[src/rtl/jtvigil_rom_arb.sv]
// Per-slot one-entry ROM caches sharing a single SDRAM read port.
// Define JTVIGIL_ROM_RROBIN_EN for round-robin grant; otherwise lowest missing slot wins.
module jtvigil_rom_arb #(
  parameter int SLOTS = 4,
  parameter int AW    = 22,
  parameter int DW    = 8
) (
  input  logic                clk,
  input  logic                rst_n,
  input  logic                flush,
  input  logic [SLOTS-1:0]    slot_cs,
  input  logic [SLOTS*AW-1:0] slot_addr,
  output logic [SLOTS-1:0]    slot_ok,
  output logic [SLOTS*DW-1:0] slot_data,
  output logic [21:0]         ba_addr,
  output logic                ba_rd,
  input  logic                ba_ack,
  input  logic                ba_dok,
  input  logic                ba_rdy,
  input  logic [15:0]         data_read
);

  localparam int CW = (DW == 32) ? 32 : 16;
  localparam int IW = (SLOTS > 1) ? $clog2(SLOTS) : 1;

  typedef enum logic [1:0] {IDLE, WAIT_ACK, WAIT_DATA} state_t;

  state_t          state;
  logic [SLOTS-1:0] valid;
  logic [21:0]     tag   [SLOTS];
  logic [CW-1:0]   cache [SLOTS];
  logic [21:0]     waddr [SLOTS];
  logic [SLOTS-1:0] miss;
  logic [IW-1:0]   gnt, gnt_next;
  logic            any_miss;
  logic [1:0]      wcnt;
  logic            flushed;
  logic [CW-1:0]   fill_data, fill_next;
`ifdef JTVIGIL_ROM_RROBIN_EN
  logic [IW-1:0]   ptr;
`endif

  function automatic logic [21:0] word_addr(input logic [AW-1:0] a);
    logic [63:0] w;
    w = 64'(a);
    if (DW == 8)       w = w >> 1;
    else if (DW == 32) w = w << 1;
    return w[21:0];
  endfunction

  always_comb begin
    for (int unsigned i = 0; i < SLOTS; i++) begin
      waddr[i]   = word_addr(slot_addr[i*AW +: AW]);
      slot_ok[i] = slot_cs[i] & valid[i] & (tag[i] == waddr[i]);
      miss[i]    = slot_cs[i] & ~slot_ok[i];
      slot_data[i*DW +: DW] = DW'((DW == 8 && slot_addr[i*AW]) ? (cache[i] >> 8) : cache[i]);
    end
  end

  always_comb begin
    int unsigned k;
    k        = 0;
    any_miss = 1'b0;
    gnt_next = '0;
    for (int unsigned i = 0; i < SLOTS; i++) begin
`ifdef JTVIGIL_ROM_RROBIN_EN
      k = 32'(ptr) + i;
      if (k >= SLOTS) k = k - SLOTS;
`else
      k = i;
`endif
      if (!any_miss && miss[k]) begin
        any_miss = 1'b1;
        gnt_next = IW'(k);
      end
    end
  end

  // Merge the word arriving this cycle so ba_rdy coincident with ba_dok stores it.
  always_comb begin
    fill_next = fill_data;
    if (ba_dok) begin
      if (wcnt == 2'd0)                    fill_next[15:0]       = data_read;
      else if (CW == 32 && wcnt == 2'd1)   fill_next[CW-1:CW-16] = data_read;
    end
  end

  always_ff @(posedge clk) begin
    if (!rst_n) begin
      state     <= IDLE;
      ba_rd     <= 1'b0;
      ba_addr   <= '0;
      gnt       <= '0;
      wcnt      <= '0;
      flushed   <= 1'b0;
      fill_data <= '0;
      valid     <= '0;
`ifdef JTVIGIL_ROM_RROBIN_EN
      ptr       <= '0;
`endif
      for (int unsigned i = 0; i < SLOTS; i++) begin
        tag[i]   <= '0;
        cache[i] <= '0;
      end
    end else begin
      if (flush) valid <= '0;
      case (state)
        IDLE: if (any_miss) begin
          gnt       <= gnt_next;
          ba_addr   <= waddr[gnt_next];
          ba_rd     <= 1'b1;
          wcnt      <= '0;
          fill_data <= '0;
          flushed   <= 1'b0;
`ifdef JTVIGIL_ROM_RROBIN_EN
          ptr       <= (32'(gnt_next) == SLOTS - 1) ? '0 : gnt_next + 1'b1;
`endif
          state     <= WAIT_ACK;
        end
        WAIT_ACK: begin
          if (flush) flushed <= 1'b1;
          if (ba_ack) begin
            ba_rd <= 1'b0;
            state <= WAIT_DATA;
          end
        end
        WAIT_DATA: begin
          if (flush) flushed <= 1'b1;
          if (ba_dok && wcnt != 2'd2) begin
            fill_data <= fill_next;
            wcnt      <= wcnt + 2'd1;
          end
          if (ba_rdy) begin
            cache[gnt] <= fill_next;
            tag[gnt]   <= ba_addr;
            valid[gnt] <= !(flush || flushed);
            state      <= IDLE;
          end
        end
        default: state <= IDLE;
      endcase
    end
  end

endmodule
[config.mk]
export PLATFORM = asap7
export DESIGN_NAME = jtvigil_rom_arb
export DESIGN_NICKNAME = d
export VERILOG_FILES = /design/src/rtl/jtvigil_rom_arb.sv
export SDC_FILE = /design/constraint.sdc
export NUM_CORES = 1
export LEC_CHECK = 0
export CORE_ASPECT_RATIO = 0.7
export CORE_MARGIN = 1
export CORE_UTILIZATION = 30
export CORNER = WC
export DETAILED_ROUTE_END_ITERATION = 6
export DONT_BUFFER_PORTS = 1
export PLACE_DENSITY = 0.48
export SYNTH_ARGS = -nofsm -noshare
export SYNTH_HDL_FRONTEND = slang
export SYNTH_SLANG_ARGS = --single-unit
[constraint.sdc]
# times in ps, capacitances in fF
create_clock -name clk -period 700 [get_ports clk]
set_input_delay 70 -clock clk [delete_from_list [all_inputs] [get_ports clk]]
set_output_delay 70 -clock clk [all_outputs]
set_load 5 [all_outputs]
==> key figures, run 1 <==
Drt
  – Starting DRT DRC Count: 303
  – DRT antenna net count: 0
  – Drt pass-1 iters: 4
  – Via count: 11600
  – DRC: 0
  – Wirelength, routed: 4840 um
  – DR vias/cell: 8.40
  – WL per Instance: 3.50 um

GRT
  – M2 Use GR: 0.242
  – Grt total ovfl: 0
  – GRT Max-Usage Layer: M2
  – M3 Use GR: 0.132
  – Gr usage total: 0.0904
  – M4 usage: 0.0514
  – Vias in the first global route: 9618
  – Largest net degree at the start of global routing: 145
  – First-pass GRT wire length: 6630 um

Critical path
  – Startpoint Class: flip-flop
  – Crit end category: flip-flop
  – CP max-delay cell: DFFHQNx1
  – CP Class: reg -> reg
  – Worst setup endpoint: fill_data[7]
  – Worst path most repeated cell: OR4x1
  – R2r setup slk: 45 ps
  – R2r startpoint: tag[3][8]
  – CP cell instances: XNOR2x1 > OR4x1 > OR4x1 > OR5x1 > AO22x2 > OAI21x1 > BUFx5 > AND3x1 > OA21x2 > BUFx2
  – Slowest stage delay, CP: 93 ps
  – Crit path max fanout: 34
  – Cells on worst reg2reg path: 10
  – Worst EP required: 796 ps
  – Crit path DAT: 751 ps
  – Origin of the worst setup path: tag[3][8]
  – FF-to-FF End: fill_data[7]

Timing
  – Clk_skew: 11.8 ps
  – Fin crit share: 0.936
  – Tightest Pin Transition: 262 ps
  – Setup-failing EPs final: 0
  – Unrepaired setup endpoints after global routing: no
  – Max Slew Vio Count: 0
  – Setup TNS: 0 ps
  – Shortest period the worst path allows: 655 ps
  – Fin. Hold Viols: 0
  – Setup ws final: 44.8 ps
  – Max frequency: 1.53 GHz
  – Max-slew headroom: 0.180

CTS
  – Worst skew pair latency: 120 ps
  – Clock sink total: 197
  – Num CTS Buffers: 17
  – Root buf cell: BUFx8
  – CTS clk-pin slew, worst paths: 23 ps
  – CTS tree: done
  – CTS Buffer Depth: 2
  – Post-CTS setup buffer count: 0
  – CTS H-Tree Depth: 4

Placed design
  – DP Area: 154 um^2
  – Pre-CTS setup slack: 82.0 ps
  – I/O Buffers: 0
  – HPWL Detailed: 3590 um
  – Routability congestion estimate: 0.588

Run
  – Max-cap violation count: 0

Status
  – Status: complete, no violations

Finish
  – Fraction of layout cells with a size suffix above 1: 0.301
  – Area Growth Syn to Fin: 3.45%
  – Most common cell after layout, fill and taps aside: DFFHQNx1
  – Total Nets Final: 1305
  – Final Cell Area: 165 um^2
  – Most frequent cells in the layout: DFFHQNx1, NAND2x1, INVx1, AO21x1, AND3x1
  – Final core area utilization: 0.313
  – Diode count: 0

Synth
  – Synth cell types: 34
  – Syn nets: 1409
  – Post-synthesis register bit count: 197
  – Synth Warn #: 1
  – Top_reg_cell synth: DFFHQNx1
  – Post-Syn Instances: 1295
  – Async S/R FF share, synth: 0
  – Sequential area share after synthesis: 0.360
  – Synthesized area: 160 um^2
  – Average size of a mapped cell: 0.123 um^2

Worst hold path
  – Tightest Hold Check Type: in -> reg

Die
  – Die X: 29.6 um
  – Die Ht: 21.3 um
  – Core ar.: 528 um^2
  – Std cell rows: 71
  – Io pins: 173
  – Area of the die: 630 um^2
  – Initial cell density of the core: 0.303

Power
  – Max VDD drop: 2.00 mV
  – Total power draw: 641 uW
  – Pleak: 2060 nW
  – Pwr dens: 3880 mW/mm^2
## report_power, final
group          internal, mW  switching [mW]  leakage (nW)  total (mW)
registers             0.272         0.00507           503       0.278
logic                0.0305          0.0423          1390      0.0742
clock network         0.166           0.123           165       0.289
## flip-flops by register name, summed over array words and instances, names as in the netlist
| name | cells |
|---|---|
| tag | 84 |
| cache | 64 |
| ba_addr | 21 |
| fill_data | 16 |
| valid | 4 |
| gnt | 2 |
| state | 2 |
| wcnt | 2 |
| ba_rd | 1 |
| flushed | 1 |
## metal layers
layer / part of all wire / wire length [um]
M2: 0.45 / 2200
M3: 0.36 / 1730
M4: 0.14 / 678
M5: 0.048 / 230
M6: 0 / 0
M7: 0 / 0
## critical path, delay by kind of cell (launching register included)
kind                   cells  cell delay, ps
AND/OR/NAND/NOR            4             254
AO/OA/AOI/OAI              3             129
XOR/XNOR                   1              39
flip-flops                 1              93
buffers and inverters      2              96
## cell type report
| class | count | area [um^2] |
|---|---|---|
| tap | 178 | 5.19 |
| sequential | 197 | 57.4 |
| fill | 2437 | 363 |
| inverter | 121 | 5.31 |
| tie | 1 | 0.0437 |
| clock inverter | 12 | 2.81 |
| multi-input combinational | 796 | 83.4 |
| clock buffer | 20 | 6.39 |
| timing repair buffer | 57 | 4.59 |
## through the flow
step	instances	hold slack, ps
finish	1382	5.32
global placement	1316	90.4
floorplan	1295	87.9
global route	1382	0.214
CTS	1377	1.18
detailed placement	1316	89.5
## cell families after synthesis
family / Yosys count / share of synthesized area
AOI/OAI and AO/OA: 361 / 0.262
and+or+nand+nor: 396 / 0.221
xor gates and xnor gates: 39 / 0.0401
buffers and inverters: 301 / 0.118
other: 1 / 0.000274
DFF: 197 / 0.360
## cells in the mapped netlist, types with 2 or more instances
library cell / number / area share
AO21x1: 115 / 0.063
OR5x1: 6 / 0.0044
AO221x1: 8 / 0.0073
OA21x2: 45 / 0.029
XNOR2x1: 10 / 0.011
OR2x2: 10 / 0.0055
AND3x1: 114 / 0.062
OR4x1: 12 / 0.0077
BUFx2: 175 / 0.080
AND2x2: 61 / 0.033
OA211x2: 98 / 0.072
OR3x1: 14 / 0.0077
OA222x2: 2 / 0.0022
OAI22x1: 7 / 0.0064
OAI21x1: 4 / 0.0029
AO22x1: 24 / 0.020
DFFHQNx1: 197 / 0.36
OA22x2: 3 / 0.0027
AOI21x1: 23 / 0.017
BUFx6f: 5 / 0.0046
AOI22x1: 5 / 0.0046
XOR2x2: 13 / 0.013
NAND2x1: 135 / 0.074
OA221x2: 21 / 0.031
AND4x1: 6 / 0.0038
INVx1: 121 / 0.033
NOR2x1: 34 / 0.019
AO32x1: 4 / 0.0029
AND5x1: 3 / 0.0022
XNOR2x2: 16 / 0.016
## worst min-delay path by stage
stage                              from  depth (start not counted)     endpoint  slack (ps)
after floorplan                  ba_ack                          2     state[0]          88
after global placement           ba_ack                          2     state[0]          90
after detailed placement         ba_ack                          2     state[0]          89
after CTS                 slot_addr[26]                          2   ba_addr[3]           1
after global routing      slot_addr[32]                          2   ba_addr[9]         0.2
final                     slot_addr[43]                          2  ba_addr[20]           5
## what timing repair did
action                                 CTS  global route
setup endpoints to repair                0             0
endpoints found under the hold margin   22             5
resized for setup                        0             0
hold buffers                            29             5
Power figures use the tool's default switching activity.
==> inputs of run 2 (changes only) <==
CORE_UTILIZATION = 57   (was 30)
PLACE_DENSITY = 0.77   (was 0.48)
REMOVE_ABC_BUFFERS = 1   (was unset)
==> run 2 against run 1 <==
Worst hold slack improved by 0.69 ps. Largest cell class unchanged. Non-clock buffer count increased by 44. Routed wire length fell by 18%. Critical endpoint is now ba_addr[6].
==> key figures, run 2 (synthesis gave the netlist of run 1 again) <==
Drt
  – DR vias/cell: 8.64 (+2.8%)
  – DRT antenna net count: 0 (unchanged)
  – Starting DRT DRC Count: 448 (+48%)
  – Via count: 11700 (+0.40%)
  – Wirelength, routed: 3970 um (-18%)
  – DRC: 0 (unchanged)
  – WL per Instance: 2.94 um (-16%)
  – Drt pass-1 iters: 4 (unchanged)

CTS
  – CTS tree: done
  – Post-CTS setup buffer count: 0 (unchanged)
  – Num CTS Buffers: 17 (unchanged)
  – CTS Buffer Depth: 2 (unchanged)
  – CTS clk-pin slew, worst paths: 31 ps (+8 ps)
  – Clock sink total: 197 (unchanged)
  – CTS H-Tree Depth: 4 (unchanged)
  – Root buf cell: BUFx4
  – Worst skew pair latency: 131 ps (+10 ps)

Placed design
  – Routability congestion estimate: 0.624 (+6.1%)
  – Pre-CTS setup slack: 49.7 ps (-32.3 ps)
  – HPWL Detailed: 2770 um (-23%)
  – I/O Buffers: 0 (unchanged)

Die
  – Std cell rows: 51 (-28%)
  – Io pins: 173 (unchanged)
  – Die Ht: 16.0 um (-25%)
  – Core ar.: 275 um^2 (-48%)
  – Area of the die: 352 um^2 (-44%)
  – Initial cell density of the core: 0.580 (+0.278)
  – Die X: 22.0 um (-26%)

Power
  – Total power draw: 563 uW (-12%)
  – Pwr dens: 3440 mW/mm^2 (-11%)
  – Max VDD drop: 1.83 mV (-8.3%)
  – P_int: 402 uW (-14%)
  – Sequential Power Share: 0.492 (+0.059)
  – Comb power frac: 0.148 (+0.032)
  – Clk network pwr share: 0.361 (-0.090)
  – Psw: 158 uW (-7.2%)
  – Sw Share: 0.281 (+0.0151)
  – Pleak: 2050 nW (-0.54%)

Critical path
  – CP Class: reg -> reg
  – CP max-delay cell: DFFHQNx1
  – CP cell instances: XNOR2x2 > OR4x1 > OR5x1 > OA31x2 > NOR2x2 > NAND2x1 > BUFx3 > AO21x1 > OA221x2 > BUFx2
  – Crit path DAT: 809 ps (+58 ps)
  – Slowest stage delay, CP: 93 ps (about the same)
  – Crit path max fanout: 28 (-18%)
  – Startpoint Class: flip-flop
  – Worst EP required: 820 ps (+25 ps)
  – Crit end category: flip-flop

Timing
  – Setup-failing EPs final: 0 (unchanged)
  – Fin crit share: 0.984 (+0.0475)
  – Setup ws final: 11.5 ps (-33.2 ps)
  – Unrepaired setup endpoints after global routing: no
  – Max Slew Vio Count: 0 (unchanged)
  – Tightest Pin Transition: 275 ps (+12.3 ps)
  – Shortest period the worst path allows: 688 ps (+33.2 ps)
  – Max-slew headroom: 0.142 (-0.0385)
  – Max frequency: 1.45 GHz (-4.8%)
  – Clk_skew: 11.5 ps (-0.266 ps)
  – Fin. Hold Viols: 0 (unchanged)

Status
  – Status: complete, no violations

Finish
  – Biggest register: tag
  – Most common cell after layout, fill and taps aside: DFFHQNx1
  – Biggest regs: tag: 84 flops, cache: 64 flops, ba_addr: 21 flops
  – Diode count: 0 (unchanged)
  – Fill count: 1375 (-44%)
  – Most frequent cells in the layout: DFFHQNx1, NAND2x1, INVx1, AO21x1, AND3x1
  – Area Growth Syn to Fin: 2.27%
  – Total Nets Final: 1349 (+3.4%)
  – Fraction of layout cells with a size suffix above 1: 0.325 (+0.0247)
  – Max reg flops: 84 (unchanged)

GRT
  – First-pass GRT wire length: 5770 um (-13%)
  – Largest net degree at the start of global routing: 143 (-1.4%)
  – Vias in the first global route: 9830 (+2.2%)
  – Grt total ovfl: 0 (unchanged)
  – Gr usage total: 0.132 (+0.0419)

Worst hold path
  – Tightest Hold Check Type: in -> reg

Run
  – Max-cap violation count: 0 (unchanged)
## run 2: changes by cell type in the layout (fill, tap and decap cells not counted), sizes merged
cell / change
CKINVDC: -1
BUF: +44
INV: +1
## run 2: through the flow
step	hold WS [ps]	setup TNS, ps	util	cells	cell area [um^2]
detailed placement	89.3	0	0.549	1236	151
global placement	89.7	0	0.549	1236	151
finish	6.01	0	0.594	1350	163
global route	0.0548	0	0.594	1350	163
floorplan	72.9	-3328	-	1115	146
CTS	1.82	0	0.592	1344	163
## run 2: worst paths after layout
check,slack (ps),endpoint,from,depth (start not counted)
setup / recovery,12,ba_addr[6],tag[0][3],10
hold / removal,6,cache[0][8],data_read[8],2
setup reg to reg,12,ba_addr[6],tag[0][3],10
hold reg to reg,95,cache[3][4],cache[3][4],2
## run 2: what timing repair did
item,CTS,global route
endpoints found under the setup margin,0,15
hold endpoints to repair,169,6
hold buffers,76,6
## run 2: metal layers
metal | track usage | wire, um | vias to the layer above
M3 | 0.213 | 1580 | 1099
M5 | 0.0387 | 195 | 2
M7 | 0 | 0 | -
M2 | 0.339 | 1450 | 6180
M1 | - | - | 4223
M6 | 0 | 0 | 0
M4 | 0.0671 | 741 | 157
## run 2: power by group through the flow
| stage | Combinational, mW | Sequential, mW | Clock [mW] |
|---|---|---|---|
| global route | 0.0857 | 0.277 | 0.211 |
| global placement | 0.0704 | 0.286 | 0 |
| finish | 0.0831 | 0.277 | 0.203 |
| floorplan | 0.0623 | 0.286 | 0 |
| detailed placement | 0.0710 | 0.286 | 0 |
| CTS | 0.0819 | 0.277 | 0.203 |
## run 2: critical path, delay by kind of cell, from the launching register on
family,cells,cell delay (ps)
AOI/OAI and AO/OA,3,167
xor gates and xnor gates,1,61
buffers and inverters,2,95
DFF,1,93
and+or+nand+nor,4,243
## run 2: cell type report
| class | instances | area [um^2] | share of cell area |
|---|---|---|---|
| inverter | 121 | 5.31 | 0.0325 |
| sequential | 197 | 57.4 | 0.352 |
| clock inverter | 12 | 2.51 | 0.0154 |
| tap | 102 | 2.97 | 0.0182 |
| clock buffer | 20 | 3.76 | 0.0230 |
| timing repair buffer | 101 | 7.86 | 0.0481 |
| multi-input combinational | 796 | 83.4 | 0.511 |
| tie | 1 | 0.0437 | 0.000268 |
